The PDK used here is ASAP7 with modified .lib files: the timing, capacitance and power values were changed, while the .lef, .gds and wire RC files are unchanged. All results below are for the modified .lib, and differ from what the original PDK gives.

==> config.mk <==
export PLATFORM = asap7
export DESIGN_NAME = controlador_interrupcoes
export DESIGN_NICKNAME = d
export VERILOG_FILES = /design/src/rtl/controlador_interrupcoes.sv
export SDC_FILE = /design/constraint.sdc
export NUM_CORES = 1
export LEC_CHECK = 0
export BUFFER_PORTS_ARGS = -buffer_cell BUFx4_ASAP7_75t_R
export CORE_ASPECT_RATIO = 0.75
export CORE_MARGIN = 1.5
export CORE_UTILIZATION = 25
export CORNER = WC
export DETAILED_ROUTE_END_ITERATION = 16
export MAX_ROUTING_LAYER = M5
export PLACE_DENSITY = 0.42
export SLEW_MARGIN = 30
export SYNTH_ARGS = -nofsm -noshare
export SYNTH_HDL_FRONTEND = slang
export SYNTH_SLANG_ARGS = --single-unit
export WC_NLDM_LIB_FILES = /design/modified/asap7sc7p5t_AO_RVT_SS_nldm_211120.lib /design/modified/asap7sc7p5t_INVBUF_RVT_SS_nldm_220122.lib /design/modified/asap7sc7p5t_OA_RVT_SS_nldm_211120.lib /design/modified/asap7sc7p5t_SIMPLE_RVT_SS_nldm_211120.lib /design/modified/asap7sc7p5t_SEQ_RVT_SS_nldm_220123.lib
==> constraint.sdc <==
# times in ps, capacitances in fF
create_clock -name clock -period 1260 [get_ports clock]
set_clock_uncertainty 5 [all_clocks]
set_input_delay 126 -clock clock [delete_from_list [all_inputs] [get_ports clock]]
set_output_delay 126 -clock clock [all_outputs]
set_load 1 [all_outputs]
==> src/rtl/controlador_interrupcoes.sv <==
// Interrupt controller: edge-detected external requests plus a reloadable timer,
// masked fixed-priority selection, saved return PC and a read-and-clear cause word.
module controlador_interrupcoes #(
  parameter int unsigned NUM_SOURCES = 4,
  parameter int unsigned ADDR_WIDTH  = 13,
  parameter int unsigned DATA_WIDTH  = 32,
  parameter int unsigned TIMER_WIDTH = 16,
  parameter int unsigned VECTOR_BASE = 0
) (
  input  logic                    clock,
  input  logic                    reset,
  input  logic                    avanca,
  input  logic [NUM_SOURCES-1:0]  irq_in,
  input  logic                    mask_we,
  input  logic [NUM_SOURCES:0]    mask_data,
  input  logic                    timer_set,
  input  logic [TIMER_WIDTH-1:0]  timer_value,
  input  logic                    timer_reload,
  input  logic [ADDR_WIDTH-1:0]   pc_next,
  input  logic                    ack_cause,
  input  logic                    iret,
  output logic                    int_take,
  output logic [ADDR_WIDTH-1:0]   int_vector,
  output logic [ADDR_WIDTH-1:0]   pc_salvo,
  output logic [DATA_WIDTH-1:0]   causa,
  output logic                    em_servico,
  output logic [NUM_SOURCES:0]    pendentes
);

  localparam int unsigned NP    = NUM_SOURCES + 1;
  localparam int unsigned IDX_W = $clog2(NP + 1);

  typedef enum logic {OCIOSO = 1'b0, SERVICO = 1'b1} estado_t;

  estado_t                 estado_q, estado_d;
  logic [NUM_SOURCES-1:0]  irq_sync_q, irq_sync_d;
  logic [NUM_SOURCES-1:0]  irq_prev_q, irq_prev_d;
  logic [NUM_SOURCES:0]    mask_q, mask_d;
  logic [NUM_SOURCES:0]    pend_q, pend_d;
  logic [NUM_SOURCES:0]    eligible;
  logic [TIMER_WIDTH-1:0]  count_q, count_d;
  logic [TIMER_WIDTH-1:0]  reload_val_q, reload_val_d;
  logic                    reload_q, reload_d;
  logic [ADDR_WIDTH-1:0]   pc_salvo_q, pc_salvo_d;
  logic [DATA_WIDTH-1:0]   causa_q, causa_d;
  logic [IDX_W-1:0]        win_idx;
  logic                    expire;

  // Scan from the top down so the lowest eligible index is the last one written.
  always_comb begin
    eligible = pend_q & mask_q;
    win_idx  = '0;
    for (int unsigned i = 0; i < NP; i++) begin
      if (eligible[NP-1-i]) win_idx = IDX_W'(NP - 1 - i);
    end
    int_take = (estado_q == OCIOSO) & avanca & (|eligible) & ~reset;
  end

  always_comb begin
    count_d      = count_q;
    reload_d     = reload_q;
    reload_val_d = reload_val_q;
    expire       = 1'b0;
    if (timer_set) begin
      count_d      = timer_value;
      reload_d     = timer_reload;
      reload_val_d = timer_value;
    end else if (avanca && (count_q != '0)) begin
      if (count_q == TIMER_WIDTH'(1)) begin
        expire  = 1'b1;
        count_d = reload_q ? reload_val_q : '0;
      end else begin
        count_d = count_q - TIMER_WIDTH'(1);
      end
    end
  end

  // Clear of the taken bit is applied first so a same-cycle new request keeps it set.
  always_comb begin
    pend_d = pend_q;
    for (int unsigned i = 0; i < NP; i++) begin
      if (int_take && (win_idx == IDX_W'(i))) pend_d[i] = 1'b0;
    end
    pend_d = pend_d | {irq_sync_q & ~irq_prev_q, expire};
  end

  always_comb begin
    estado_d   = estado_q;
    causa_d    = causa_q;
    pc_salvo_d = pc_salvo_q;
    mask_d     = mask_we ? mask_data : mask_q;
    irq_sync_d = irq_in;
    irq_prev_d = irq_sync_q;
    if (ack_cause) causa_d = '0;
    if (int_take) begin
      causa_d    = DATA_WIDTH'(win_idx) + DATA_WIDTH'(1);
      pc_salvo_d = pc_next;
    end
    case (estado_q)
      OCIOSO:  if (int_take) estado_d = SERVICO;
      SERVICO: if (iret)     estado_d = OCIOSO;
      default: estado_d = OCIOSO;
    endcase
  end

  always_ff @(posedge clock) begin
    if (reset) begin
      estado_q     <= OCIOSO;
      irq_sync_q   <= '0;
      irq_prev_q   <= '0;
      mask_q       <= '1;
      pend_q       <= '0;
      count_q      <= '0;
      reload_q     <= 1'b0;
      reload_val_q <= '0;
      pc_salvo_q   <= '0;
      causa_q      <= '0;
    end else begin
      estado_q     <= estado_d;
      irq_sync_q   <= irq_sync_d;
      irq_prev_q   <= irq_prev_d;
      mask_q       <= mask_d;
      pend_q       <= pend_d;
      count_q      <= count_d;
      reload_q     <= reload_d;
      reload_val_q <= reload_val_d;
      pc_salvo_q   <= pc_salvo_d;
      causa_q      <= causa_d;
    end
  end

  assign int_vector = ADDR_WIDTH'(VECTOR_BASE);
  assign pc_salvo   = pc_salvo_q;
  assign causa      = causa_q;
  assign em_servico = (estado_q == SERVICO);
  assign pendentes  = pend_q;

endmodule

==> asap7_excerpts/config.mk <==
# Excerpt of asap7/config.mk
# A value set with ?= is a default, which the design's own settings replace.
export DONT_USE_CELLS          = *x1p*_ASAP7* *xp*_ASAP7*
export DONT_USE_CELLS          += SDF* ICG*
export IO_PLACER_H             ?= M4
export IO_PLACER_V             ?= M5
export PLACE_DENSITY ?= 0.60
export MIN_ROUTING_LAYER       ?= M2
export MIN_CLK_ROUTING_LAYER   ?= M4
export MAX_ROUTING_LAYER       ?= M7
==> asap7_excerpts/tech.lef <==
# Excerpt of asap7/lef/asap7_tech_1x_201209.lef
LAYER M1
  TYPE ROUTING ;
  DIRECTION VERTICAL ;
  PITCH 0.036 ;
  WIDTH 0.018 ;
END M1
LAYER M2
  TYPE ROUTING ;
  DIRECTION HORIZONTAL ;
  WIDTH 0.018 ;
  PITCH 0.045 0.036 ;
END M2
LAYER M3
  TYPE ROUTING ;
  DIRECTION VERTICAL ;
  PITCH 0.036 ;
  WIDTH 0.018 ;
END M3
LAYER M4
  TYPE ROUTING ;
  DIRECTION HORIZONTAL ;
  PITCH 0.048 ;
  WIDTH 0.024 ;
END M4
LAYER M5
  TYPE ROUTING ;
  DIRECTION VERTICAL ;
  PITCH 0.048 ;
  WIDTH 0.024 ;
END M5
LAYER M6
  TYPE ROUTING ;
  DIRECTION HORIZONTAL ;
  PITCH 0.064 ;
  WIDTH 0.032 ;
END M6
LAYER M7
  TYPE ROUTING ;
  DIRECTION VERTICAL ;
  PITCH 0.064 ;
  WIDTH 0.032 ;
  TYPE ROUTING ;
  DIRECTION VERTICAL ;
END M7
# Excerpt of asap7/lef/asap7sc7p5t_28_R_1x_220121a.lef
SITE asap7sc7p5t
  CLASS CORE ;
  SIZE 0.054 BY 0.270 ;
END asap7sc7p5t
==> asap7_excerpts/setRC.tcl <==
# Excerpt of asap7/setRC.tcl
# Resistance in kohm and capacitance in fF, per um of wire. Final timing uses extracted values instead.
set_layer_rc -layer M2 -resistance 4.62311E-02 -capacitance 1.84542E-01
set_layer_rc -layer M3 -resistance 3.63251E-02 -capacitance 1.53955E-01
set_layer_rc -layer M4 -resistance 2.03083E-02 -capacitance 1.89434E-01
set_layer_rc -layer M5 -resistance 1.93005E-02 -capacitance 1.71593E-01
set_layer_rc -layer M6 -resistance 1.18619E-02 -capacitance 1.76146E-01
set_layer_rc -layer M7 -resistance 1.25311E-02 -capacitance 1.47030E-01
set_wire_rc -signal -resistance 3.23151E-02 -capacitance 1.73323E-01
set_wire_rc -clock -resistance 5.13971E-02 -capacitance 1.44549E-01
==> asap7_excerpts/modified/cells.lib <==
/* Modified .lib (not the original ASAP7 values) */
/* Excerpt of the modified library that the flow read. Cells: for some kinds of gate, the type with
   the most instances after synthesis of run 1. It also covers part of the worst setup path after
   layout of run 1. Delay tables are given for some arcs of that path, cut to the rows and columns
   near its slews and loads. Of an arc's conditions, only those that set its delay on the path are
   kept. The other tables are samples, cut to their first index points. All files have the units and
   conditions of the first. Everything else is left out. */
/* /design/modified/asap7sc7p5t_AO_RVT_SS_nldm_211120.lib (modified) */
library (asap7sc7p5t_AO_RVT_SS_nldm_211120) {
  delay_model : table_lookup;
  capacitive_load_unit (1,ff);
  leakage_power_unit : "1pW";
  time_unit : "1ps";
  voltage_unit : "1V";
  input_threshold_pct_fall : 50;
  input_threshold_pct_rise : 50;
  nom_voltage : 0.63;
  output_threshold_pct_fall : 50;
  output_threshold_pct_rise : 50;
  slew_lower_threshold_pct_fall : 10;
  slew_lower_threshold_pct_rise : 10;
  slew_upper_threshold_pct_fall : 90;
  slew_upper_threshold_pct_rise : 90;
  lu_table_template (delay_template_7x7_x1) {
    variable_1 : input_net_transition;
    variable_2 : total_output_net_capacitance;
  }
  cell (AO211x2_ASAP7_75t_R) {
    area : 0.23328;
    pin (Y) {
      direction : output;
      function : "(A1 * A2) + (B) + (C)";
      timing () {
        related_pin : "C";
        timing_sense : positive_unate;
        timing_type : combinational;
        when : "(A1 * !A2 * !B)";
        cell_rise (delay_template_7x7_x1) {
          index_1 ("80, 160");
          index_2 ("11.52, 23.04");
          values ( \
            "157.112, 221.944", \
            "189.565, 254.784" \
          );
        }
      }
    }
    pin (A1) {
      direction : input;
      capacitance : 0.835109;
    }
    pin (A2) {
      direction : input;
      capacitance : 0.786038;
    }
    pin (B) {
      direction : input;
      capacitance : 0.760322;
    }
    pin (C) {
      direction : input;
      capacitance : 0.799652;
    }
  }
  cell (AO21x1_ASAP7_75t_R) {
    area : 0.08748;
    leakage_power () {
      value : 1084.99;
    }
    pin (Y) {
      direction : output;
      function : "(A1 * A2) + (B)";
    }
    pin (A1) {
      direction : input;
      capacitance : 0.509361;
    }
    pin (A2) {
      direction : input;
      capacitance : 0.522969;
    }
    pin (B) {
      direction : input;
      capacitance : 0.52385;
    }
  }
}
/* /design/modified/asap7sc7p5t_INVBUF_RVT_SS_nldm_220122.lib (modified) */
library (asap7sc7p5t_INVBUF_RVT_SS_nldm_211120) {
  lu_table_template (delay_template_7x7_x1) {
    variable_1 : input_net_transition;
    variable_2 : total_output_net_capacitance;
  }
  power_lut_template (power_template_7x7_x1) {
    variable_1 : input_transition_time;
    variable_2 : total_output_net_capacitance;
  }
  cell (BUFx2_ASAP7_75t_R) {
    area : 0.0729;
    leakage_power () {
      value : 773.219;
    }
    pin (Y) {
      direction : output;
      function : "A";
      internal_power () {
        related_pin : "A";
        rise_power (power_template_7x7_x1) {
          index_1 ("5, 10");
          index_2 ("1.44, 2.88, 5.76");
          values ( \
            "0.130087, 0.136012, 0.140649", \
            "0.128289, 0.134016, 0.138702" \
          );
        }
      }
    }
    pin (A) {
      direction : input;
      capacitance : 0.582475;
    }
  }
  cell (BUFx4_ASAP7_75t_R) {
    area : 0.10206;
    pin (Y) {
      direction : output;
      function : "A";
      timing () {
        related_pin : "A";
        timing_sense : positive_unate;
        timing_type : combinational;
        cell_fall (delay_template_7x7_x1) {
          index_1 ("160, 320");
          index_2 ("2.88, 5.76");
          values ( \
            "141.536, 151.759", \
            "184.958, 196.424" \
          );
        }
      }
    }
    pin (A) {
      direction : input;
      capacitance : 0.588093;
    }
  }
  cell (INVx1_ASAP7_75t_R) {
    area : 0.04374;
    leakage_power () {
      value : 367.722;
    }
    pin (Y) {
      direction : output;
      function : "!A";
    }
    pin (A) {
      direction : input;
      capacitance : 0.654006;
    }
  }
  cell (INVx3_ASAP7_75t_R) {
    area : 0.0729;
    pin (Y) {
      direction : output;
      function : "!A";
      timing () {
        related_pin : "A";
        timing_sense : negative_unate;
        timing_type : combinational;
        cell_fall (delay_template_7x7_x1) {
          index_1 ("160, 320");
          index_2 ("11.52, 23.04");
          values ( \
            "128.953, 181.87", \
            "177.298, 250.907" \
          );
        }
      }
    }
    pin (A) {
      direction : input;
      capacitance : 1.85565;
    }
  }
}
/* /design/modified/asap7sc7p5t_OA_RVT_SS_nldm_211120.lib (modified) */
library (asap7sc7p5t_OA_RVT_SS_nldm_211120) {
  lu_table_template (delay_template_7x7_x1) {
    variable_1 : input_net_transition;
    variable_2 : total_output_net_capacitance;
  }
  power_lut_template (power_template_7x7_x1) {
    variable_1 : input_transition_time;
    variable_2 : total_output_net_capacitance;
  }
  cell (OA211x2_ASAP7_75t_R) {
    area : 0.11664;
    leakage_power () {
      value : 1571.3;
    }
    pin (Y) {
      direction : output;
      function : "(A1 * B * C) + (A2 * B * C)";
      timing () {
        related_pin : "A1";
        timing_sense : positive_unate;
        timing_type : combinational;
        cell_rise (delay_template_7x7_x1) {
          index_1 ("5, 10, 20");
          index_2 ("1.44, 2.88");
          values ( \
            "48.4274, 56.7788", \
            "50.2034, 58.5343", \
            "53.9939, 62.3491" \
          );
        }
      }
      internal_power () {
        related_pin : "C";
        when : "(!A1 * A2 * B)";
        rise_power (power_template_7x7_x1) {
          index_1 ("5, 10, 20");
          index_2 ("1.44, 2.88, 5.76");
          values ( \
            "0.122573, 0.125786, 0.130353", \
            "0.121997, 0.125219, 0.129828", \
            "0.120982, 0.12446, 0.129004" \
          );
        }
      }
    }
    pin (A1) {
      direction : input;
      capacitance : 0.533971;
    }
    pin (A2) {
      direction : input;
      capacitance : 0.568056;
    }
    pin (B) {
      direction : input;
      capacitance : 0.430632;
    }
    pin (C) {
      direction : input;
      capacitance : 0.442684;
    }
  }
}
/* /design/modified/asap7sc7p5t_SIMPLE_RVT_SS_nldm_211120.lib (modified) */
library (asap7sc7p5t_SIMPLE_RVT_SS_nldm_211120) {
  lu_table_template (delay_template_7x7_x1) {
    variable_1 : input_net_transition;
    variable_2 : total_output_net_capacitance;
  }
  cell (AND2x2_ASAP7_75t_R) {
    area : 0.08748;
    leakage_power () {
      value : 767.876;
    }
    pin (Y) {
      direction : output;
      function : "(A * B)";
      timing () {
        related_pin : "A";
        timing_sense : positive_unate;
        timing_type : combinational;
        cell_rise (delay_template_7x7_x1) {
          index_1 ("5, 10, 20");
          index_2 ("1.44, 2.88");
          values ( \
            "38.531, 46.2569", \
            "40.4726, 48.1947", \
            "44.0397, 51.7377" \
          );
        }
      }
    }
    pin (A) {
      direction : input;
      capacitance : 0.438546;
    }
    pin (B) {
      direction : input;
      capacitance : 0.48058;
    }
  }
  cell (NAND2x1_ASAP7_75t_R) {
    area : 0.08748;
    leakage_power () {
      value : 622.139;
    }
    pin (Y) {
      direction : output;
      function : "(!A) + (!B)";
      timing () {
        related_pin : "A";
        timing_sense : negative_unate;
        timing_type : combinational;
        cell_rise (delay_template_7x7_x1) {
          index_1 ("40, 80");
          index_2 ("1.44, 2.88, 5.76");
          values ( \
            "51.7432, 66.9667, 95.961", \
            "69.9916, 89.554, 120.343" \
          );
        }
      }
    }
    pin (A) {
      direction : input;
      capacitance : 1.10063;
    }
    pin (B) {
      direction : input;
      capacitance : 1.10009;
    }
  }
  cell (NOR2x1_ASAP7_75t_R) {
    area : 0.08748;
    leakage_power () {
      value : 500.436;
    }
    pin (Y) {
      direction : output;
      function : "(!A * !B)";
      timing () {
        related_pin : "A";
        timing_sense : negative_unate;
        timing_type : combinational;
        cell_rise (delay_template_7x7_x1) {
          index_1 ("5, 10");
          index_2 ("0.72, 1.44, 2.88");
          values ( \
            "21.6143, 28.8219, 43.0799", \
            "24.144, 31.4052, 45.7217" \
          );
        }
      }
    }
    pin (A) {
      direction : input;
      capacitance : 0.808576;
    }
    pin (B) {
      direction : input;
      capacitance : 0.821862;
    }
  }
  cell (OR2x2_ASAP7_75t_R) {
    area : 0.08748;
    leakage_power () {
      value : 656.201;
    }
    pin (Y) {
      direction : output;
      function : "(A) + (B)";
      timing () {
        related_pin : "A";
        timing_sense : positive_unate;
        timing_type : combinational;
        cell_rise (delay_template_7x7_x1) {
          index_1 ("5, 10");
          index_2 ("1.44, 2.88, 5.76");
          values ( \
            "48.5036, 58.3697, 76.2265", \
            "52.0049, 61.8617, 79.7746" \
          );
        }
      }
    }
    pin (A) {
      direction : input;
      capacitance : 0.586562;
    }
    pin (B) {
      direction : input;
      capacitance : 0.603658;
    }
  }
  cell (TIELOx1_ASAP7_75t_R) {
    area : 0.04374;
    leakage_power () {
      value : 1.1798;
    }
    pin (L) {
      direction : output;
      function : "0";
    }
  }
  cell (XOR2x2_ASAP7_75t_R) {
    area : 0.16038;
    leakage_power () {
      value : 1481.19;
    }
    pin (Y) {
      direction : output;
      function : "(A * !B) + (!A * B)";
      timing () {
        related_pin : "A";
        timing_sense : positive_unate;
        timing_type : combinational;
        when : "!B";
        cell_rise (delay_template_7x7_x1) {
          index_1 ("5, 10, 20");
          index_2 ("1.44, 2.88, 5.76");
          values ( \
            "57.018, 67.5569, 85.7153", \
            "59.5322, 70.0485, 88.1941", \
            "63.8632, 74.3792, 92.4956" \
          );
        }
      }
    }
    pin (A) {
      direction : input;
      capacitance : 0.813365;
    }
    pin (B) {
      direction : input;
      capacitance : 0.86511;
    }
  }
}
/* /design/modified/asap7sc7p5t_SEQ_RVT_SS_nldm_220123.lib (modified) */
library (asap7sc7p5t_SEQ_RVT_SS_nldm_220123) {
  lu_table_template (delay_template_7x7) {
    variable_1 : input_net_transition;
    variable_2 : total_output_net_capacitance;
  }
  power_lut_template (passive_power_template_7x1) {
    variable_1 : input_transition_time;
  }
  cell (DFFHQNx1_ASAP7_75t_R) {
    area : 0.2916;
    leakage_power () {
      value : 2329.7;
    }
    pin (QN) {
      direction : output;
      function : "IQN";
      timing () {
        related_pin : "CLK";
        timing_sense : non_unate;
        timing_type : rising_edge;
        cell_fall (delay_template_7x7) {
          index_1 ("40, 80");
          index_2 ("1.44, 2.88, 5.76, 11.52");
          values ( \
            "93.9818, 107.721, 127.729, 160.484", \
            "105.144, 118.877, 138.884, 171.65" \
          );
        }
      }
    }
    pin (CLK) {
      direction : input;
      capacitance : 0.397508;
      internal_power () {
        when : "(!D * !QN)";
        fall_power (passive_power_template_7x1) {
          index_1 ("5, 10, 20");
          values ( \
            "0.401659, 0.399787, 0.396141" \
          );
        }
      }
    }
    pin (D) {
      direction : input;
      capacitance : 0.467006;
    }
    ff (IQN,IQNN) {
      clocked_on : "CLK";
      next_state : "!D";
    }
  }
}
# results with the modified .lib
**After elaboration in Yosys (flattened, before gate mapping)**

Cells that the tools add are included.

- Bits in registers: 97
- Output and inout port bits: 65
- Input port bits: 46
- Logic and storage cells: 59

- Eq/ne operators: 5
- Bitwise operators: 9
- Reductions and logical operators: 11
- Add/sub/neg operators: 2
- Multiplexer cells: 22

Operators with widths:

| kind | count |
|---|---|
| $mux 16 | 4 |
| $mux 32 | 2 |
| $eq 16x1->1 const B | 1 |
| $reduce_bool 16->1 | 1 |
| $sub 16x1->16 const B | 1 |
| $mux 3 | 5 |
| $mux 1 | 10 |
| $eq 3x2->1 const B | 2 |
| $logic_and 1x1->1 | 6 |
| $and 5x5->5 | 1 |
| $or 5x5->5 | 1 |
| $reduce_or 5->1 | 1 |
| $add 3x1->4 const B | 1 |
| $and 4x4->4 | 1 |
| $not 4->4 | 1 |
| $reduce_bool 2->1 | 2 |
| $and 1x1->1 | 3 |
| $eq 3x1->1 const B | 1 |
| $eq 3x3->1 const B | 1 |
| $logic_not 3->1 | 1 |
| $not 1->1 | 2 |
| $pmux 1 s2 | 1 |

**Longest topological paths before layout**

Gate-level depths: netlist of run 1.

- Word-level depth: 10
- Gate-level depth with buffers: 8
- Gate-level depth less buffers: 6

**Worst setup path after synthesis of run 1**

OpenSTA, ideal clock, no wires.

- Kind: input-to-reg
- From: in timer_set
- To: reg count_q[13]
- Cell stages on the path: 7
- Setup slack: 612.9 ps
- Library setup time: 10.4 ps
- Arrival time: 631.7 ps
- Buffers on the path: 3
- Path through: BUFx3 INVx2 AO32x1 BUFx3 AO221x1 AO32x1 BUFx3

- Cells in the longest elaborated chain, start to end: 1

Ends and longest elaborated chain:

| element | RTL line | source |
|---|---|---|
| start, declared | 16 | `input logic timer_set,` |
| $mux 16 or $reduce_bool 2->1 (tied branches) | -- |  |
| end signal, assigned | 124 | `count_q <= count_d;` |
| end, declared | 41 | `logic [TIMER_WIDTH-1:0] count_q, count_d;` |

Parallel ways exist; a longest one is shown, timed or not.
A chain may end at the register's enable or synchronous reset.

**Worst setup path after layout of run 1**

- From: reg estado_q, in the netlist em_servico
- To: out int_take

- Cells in the longest elaborated chain, start to end: 4

Ends and longest elaborated chain:

| element | RTL line | source |
|---|---|---|
| start, declared | 35 | `estado_t estado_q, estado_d;` |
| start signal, assigned | 119 | `estado_q <= estado_d;` |
| $not 1->1 | -- |  |
| $and 1x1->1 (3 in a row) | 56 | `int_take = (estado_q == OCIOSO) & avanca & (\|eligible) & ~reset;` |
| end, declared | 22 | `output logic int_take,` |

Every way passes these cells.

**Cells and area after synthesis of run 1, for the excerpt's cell types**

Cells by type:

| library cell | count | area (µm²) |
|---|---|---|
| DFFHQNx1 | 68 | 19.829 |
| BUFx2 | 65 | 4.738 |
| INVx1 | 41 | 1.793 |
| OR2x2 | 25 | 2.187 |
| OA211x2 | 22 | 2.566 |
| NOR2x1 | 22 | 1.925 |
| AO21x1 | 20 | 1.750 |
| NAND2x1 | 20 | 1.750 |
| AND2x2 | 15 | 1.312 |
| XOR2x2 | 7 | 1.123 |
| AO211x2 | 1 | 0.233 |
| TIELOx1 | 1 | 0.044 |
| other types (24) | 123 | 14.186 |
| all cells | 430 | 53.436 |

**Worst setup path after layout of run 1, arc by arc**

Loads are pin plus wire capacitance. Wire resistance can move a delay away from a plain table lookup.

- Kind: reg-to-output
- Launch clock arrival: 165.5 ps

Arcs:

| library cell | arc | transitions | input wire delay (ps) | slew at the input (ps) | load capacitance (fF) | cell delay (ps) |
|---|---|---|---|---|---|---|
| DFFHQNx1 | CLK to QN | rise to fall | 0.0 | 56.7 | 2.97 | 112.9 |
| NAND2x1 | A to Y | fall to rise | 0.4 | 59.0 | 2.48 | 72.8 |
| AO211x2 | C to Y | rise to rise | 0.3 | 86.2 | 13.58 | 168.7 |
| INVx3 | A to Y | rise to fall | 5.2 | 192.8 | 13.92 | 149.6 |
| BUFx4 | A to Y | fall to fall | 2.1 | 175.5 | 1.21 | 139.8 |

- Arrival time: 817.4 ps
- Data required time: 1129.0 ps
- Setup slack: 311.6 ps

# results with the modified .lib
==> run metrics, run 1 <==
status=complete, no violations; Most Used Layer, Global Route=M2; die extent in x=19.9 um; CP Max Fanout=19; Setup crit start kind=register; RSZ-0062 raised after global routing=false; global-route track usage on M3=0.0755; worst-margin pin slew=194 ps; Final Power=0.000113 W; global-route wire length before repair=1.90 mm; most frequent cell after synthesis=DFFHQNx1; Avg Cell Area, Syn=0.124 sq um; Non-Filler Instances=582; number of global-route vias before repair=3519; grt ovf=0; GR Util M4=0.0239; DR iter-0 viols=41; ANT cells=0; placed instance count=564; Seq pwr share=0.463; total number of vias=3679; PD cells=1840 nW/um^2; Synth area leader=DFFHQNx1; fin crit period=948 ps; Power Internal=0.0000755 W; clk sinks=68; Comb pwr share=0.256; asr flop ratio synth=0; WL per Instance=2.16 um; final WL=1.26 mm; hold depth=2; largest net degree at the start of global routing=28; DP Area=59.7 sq um; synthesized area=53.4 sq um; Distinct cells, synth=36; worst path buffer plus inverter count=2; I/O Pins=111; critical path depth=4; Pins Over Slew Limit=0; share of cells above drive strength 1=0.400; number of setup violations in the final report=0; required time of the critical path=1129 ps; Synth Register Bits=68; chip height=15.7 um; M2 Use GR=0.122; Worst Hold Class=in -> reg; CORE AREA=209 sq um; slowest CP cell=AO211x2; sw frac=0.329; Clock transition at path regs=59 ps; family with the most delay on the worst path=buffers and inverters; Final ANT Viol Nets=0; slew margin rel.=0.393; clock latency on the worst-skew pair=168 ps; Period Utilization, post-route=0.753; Clk pwr share=0.281; # resized after CTS=0; Leak=396 nW; DRT Pass-1 Iters=4; Layout fillers=1008; fmax=1050 MHz; clock buffer depth=2; H-tree levels=3; DRC=0; Sw Pwr=0.0000372 W; worst path arrival time=817 ps; VDD IR max=404 uV; cts bufs inserted=9; Initial Util=0.255; DP Wirelength=948 um; postcts setup bufs=0; gpl congestion=0.571; crit path cell chain=NAND2x1 -> AO211x2 -> INVx3 -> BUFx4; cells on worst reg2reg path=6; Post-Synthesis Cells=430; Synth top area share=0.371; nets=531; WS Path Type=reg -> out; Fin. Hold Viols=0; register area share after synthesis=0.371; row count=46; Port Buffer Count=68; hold_buf cts=0; gr usage total=0.0639; Max Cap Viol=0; Area Overhead vs Synth=15.0%; most common library cells after synthesis=DFFHQNx1, BUFx2, INVx1; fin area=61.5 sq um; leading post-synthesis cells by cell area=DFFHQNx1, BUFx2, OA211x2; Post-synth top flop=DFFHQNx1; number of warnings issued by yosys=1; detailed-route vias per instance=6.32; root buf cell=BUFx4; die area=311 sq um; CP Capture Type=primary output; Sum Neg Setup Slack=0 ps; CTS tree=done; Crit path largest cell delay=169 ps
cells in the final DEF, fill, tap and decap left out, types with 2 or more instances in the layout:
cell type,Yosys,routed
AND2x2,15,15
AND3x1,12,12
AND4x1,7,7
AO21x1,20,20
AO221x1,3,3
AO32x1,13,13
AOI211x1,2,2
AOI21x1,15,15
AOI221x1,3,3
BUFx2,65,5
BUFx4,0,77
BUFx4f,0,2
DFFHQNx1,68,68
INVx1,41,40
INVx2,2,2
INVx3,0,5
INVx5,0,2
NAND2x1,20,20
NOR2x1,22,22
OA211x2,22,22
OA21x2,19,19
OA221x2,2,2
OAI21x1,3,3
OR2x2,25,25
OR3x1,15,15
OR4x1,7,7
TIELOx1,1,42
XNOR2x2,4,4
XOR2x2,7,7
power groups by stage:
stage / registers, W / logic, W / clock network [W]
floorplan: 0.0000534 / 0.0000247 / 0
global placement: 0.0000541 / 0.0000288 / 0
detailed placement: 0.0000542 / 0.0000288 / 0
CTS: 0.0000524 / 0.0000290 / 0.0000329
global route: 0.0000527 / 0.0000307 / 0.0000343
finish: 0.0000524 / 0.0000289 / 0.0000318
layout make-up:
cell class / count / area (sq um) / area share
tap: 92 / 2.68 / 0.0437
timing repair buffer: 76 / 7.63 / 0.124
sequential: 68 / 19.8 / 0.323
inverter: 43 / 1.95 / 0.0318
multi-input combinational: 245 / 26.0 / 0.424
clock inverter: 7 / 0.569 / 0.00925
tie: 42 / 1.84 / 0.0299
clock buffer: 9 / 0.919 / 0.0149
worst paths after layout:
check	startpoint	end	slack, ps
hold reg to reg	irq_prev_d[2]	irq_prev_q[2]	76
hold / removal	irq_in[1]	irq_prev_d[1]	20
setup reg to reg	count_q[0]	count_q[13]	449
setup / recovery	em_servico	int_take	312
registers in the layout (all words and copies together), names as in the netlist:
name	cells
count_q	16
reload_val_q	16
pc_salvo	13
mask_q	5
pendentes	5
irq_prev_d	4
irq_prev_q	4
causa	3
em_servico	1
reload_q	1
per-stage QoR:
step / hold slack (ps) / util / setup WS, ps
2_1_floorplan: 81.0 / - / 613
3_3_place_gp: 84.7 / 0.285 / 342
3_5_place_dp: 83.0 / 0.285 / 371
4_1_cts: 14.0 / 0.293 / 297
5_1_grt: 5.10 / 0.294 / 256
6_report: 20.3 / 0.294 / 312
layer usage:
metal / vias to the layer above / wire length (um)
M2: 1932 / 597
M7: - / 0
M5: 0 / 95
M1: 1486 / -
M6: 0 / 0
M3: 192 / 468
M4: 69 / 94
cells by family (layout without fill, tap and decap cells):
logic type	Yosys count	after routing	share of synthesized area
and+or+nand+nor	127	127	0.217
AOI/OAI and AO/OA	107	107	0.237
xor gates and xnor gates	11	11	0.0330
buffers and inverters	116	135	0.141
DFF	68	68	0.371
other	1	42	0.000819
Note: power is estimated with default switching activity, not from simulation.
==> inputs of run 2 (changes only) <==
Settings changed: ABC_AREA from default to 1.
Clock period 1260 ps to 988 ps, I/O delays scaled along.
# results with the modified .lib
==> run 2 against run 1 <==
Compared with the run above: design area increased by 8.3%; global-route usage fell by 0.14 points; register-to-register slack lost 220 ps; area after synthesis up 4.1%; largest cell class unchanged; critical path depth is 3 higher; combinational power rose by 45%.
==> run metrics, run 2 <==
slew margin rel.=0.341 (-0.0521); global-route wire length before repair=1.93 mm (+1.2%); Leak=456 nW (+15%); Max Cap Viol=0 (unchanged); grt ovf=0 (unchanged); total number of vias=3812 (+3.6%); detailed-route vias per instance=5.74 (-9.2%); I/O Pins=111 (unchanged); PD cells=2260 nW/um^2 (+23%); most frequent cells in the layout=BUFx4, DFFHQNx1, INVx1; Sum Neg Setup Slack=0 ps (unchanged); clk sinks=68 (unchanged); die area=322 sq um (+3.4%); Synth Register Bits=68 (unchanged); hold depth=3 (+1); cells on worst reg2reg path=9 (+3); Post-Synthesis Cells=477 (+11%); synthesized area=55.6 sq um (+4.1%); utilization after layout=0.305 (+0.0117); Clk pwr share=0.282 (about the same); worst-margin pin slew=211 ps (+16.7 ps); asr flop ratio synth=0 (unchanged); CP Max Fanout=19 (unchanged); die extent in x=20.2 um (+1.7%); gr usage total=0.0625 (-0.00139); DRT Pass-1 Iters=4 (unchanged); status=complete, no violations; number of global-route vias before repair=3788 (+7.6%); DRC=0 (unchanged); nets=611 (+15%); fin crit period=928 ps; chip height=15.9 um (+1.6%); register area share after synthesis=0.356 (-0.0146); Period Utilization, post-route=0.939; clock buffer depth=2 (unchanged); commonest non-fill, non-tap cell in the layout=BUFx4; largest net degree at the start of global routing=24 (-14%); Comb pwr share=0.278 (+0.022); CORE AREA=218 sq um (+4.1%); root buf cell=BUFx4; CP Capture Type=primary output; Power Internal=0.0000985 W (+30%); Pins Over Slew Limit=0 (unchanged); Hold WS=25.8 ps (+5.51 ps); worst path arrival time=824 ps (+7 ps); H-tree levels=3 (unchanged); DP Wirelength=984 um (+3.8%); most frequent cell after synthesis=DFFHQNx1; Worst Hold Class=in -> reg; Setup crit start kind=register; CTS tree=done; Fin. Hold Viols=0 (unchanged); Clock transition at path regs=63 ps (+4 ps); fmax=1080 MHz; WS Path Type=reg -> out; sw frac=0.343 (+0.0144); share of cells above drive strength 1=0.389 (-0.0105); cts bufs inserted=9 (unchanged); Initial Util=0.255 (about the same); Synth area leader=DFFHQNx1; WL per Instance=1.88 um (-13%); Synth top area share=0.356 (-0.0146); Port Buffer Count=68 (unchanged); RSZ-0062 raised after global routing=false; Seq pwr share=0.440 (-0.023); Area Overhead vs Synth=19.6%; row count=47 (+2.2%); most common library cells after synthesis=DFFHQNx1, INVx1, OA21x2; Distinct cells, synth=25 (-31%); VDD IR max=594 uV (+47%); Avg Cell Area, Syn=0.117 sq um (-6.2%); number of setup violations in the final report=0 (unchanged); Sw Pwr=0.0000517 W (+39%); gpl congestion=0.568 (-0.54%); number of warnings issued by yosys=1 (unchanged); clock latency on the worst-skew pair=169 ps (+2 ps); DR iter-0 viols=62 (+51%); Post-synth top flop=DFFHQNx1; Final ANT Viol Nets=0 (unchanged); required time of the critical path=884 ps (-245 ps); final WL=1.25 mm (-0.40%); leading post-synthesis cells by cell area=DFFHQNx1, OA21x2, NOR2x1; ANT cells=0 (unchanged)
==> run 2: final timing paths <==
kind	from	to	slack, ps
min	pc_next[3]	pc_salvo[3]	26
min reg2reg	irq_prev_d[2]	irq_prev_q[2]	83
max	pendentes[1]	int_take	60
max reg2reg	pendentes[1]	pendentes[1]	232
==> run 2: metal layers <==
metal / routed length (um) / vias to the layer above / part of all wire / track usage
M6: 0 / 0 / 0 / -
M4: 74 / 74 / 0.059 / 0.0186
M1: - / 1613 / - / -
M7: 0 / - / 0 / -
M2: 609 / 1967 / 0.49 / 0.119
M3: 474 / 158 / 0.38 / 0.0784
M5: 92 / 0 / 0.074 / 0.0212
==> run 2: cells by family after synthesis <==
kind of cell | synth area share
other cells | 0.000786
flops | 0.356
compound gates | 0.260
xor+xnor | 0.0202
buf+inv | 0.138
simple gates | 0.224
==> run 2: through the flow <==
step	instance area (sq um)	cells	worst slack (ps)	total power, W
after floorplan	57.4	518	316	0.000101
after global placement	63.1	627	156	0.000109
after detailed placement	63.9	633	150	0.000110
after CTS	65.9	656	11.9	0.000152
after global routing	66.5	664	7.56	0.000157
final	66.5	664	60.2	0.000151
==> run 2: layout make-up <==
type                    count  area [sq um]
well taps                  94          2.74
fillers                  1097           151
clock inverters             7         0.642
flip-flops and latches     68          19.8
multi-input cells         281          28.1
inverters                  68          3.15
clock buffers               9         0.919
tie cells                  42          1.84
repair buffers             95          9.36
==> run 2: repair_timing <==
action	4_1_cts	5_1_grt
hold endpoints to repair	8	0
gates resized for setup	1	1
setup buffers	0	8
hold buffers	7	0
endpoints found under the setup margin	1	1
==> run 2: power by group through the flow <==
| stage | Combinational (W) | Clock (W) | Sequential [W] |
|---|---|---|---|
| global route | 0.0000446 | 0.0000461 | 0.0000667 |
| global placement | 0.0000405 | 0 | 0.0000686 |
| finish | 0.0000418 | 0.0000425 | 0.0000663 |
| floorplan | 0.0000330 | 0 | 0.0000680 |
| detailed placement | 0.0000409 | 0 | 0.0000686 |
| CTS | 0.0000415 | 0.0000441 | 0.0000664 |
==> run 2: worst max-delay path: stages (launching register included) <==
cell,delay [ps]
DFFHQNx1,106
NOR2x1,40
INVx1,78
NAND2x1,61
OAI21x1,37
AND2x2,126
INVx6,85
BUFx4,114
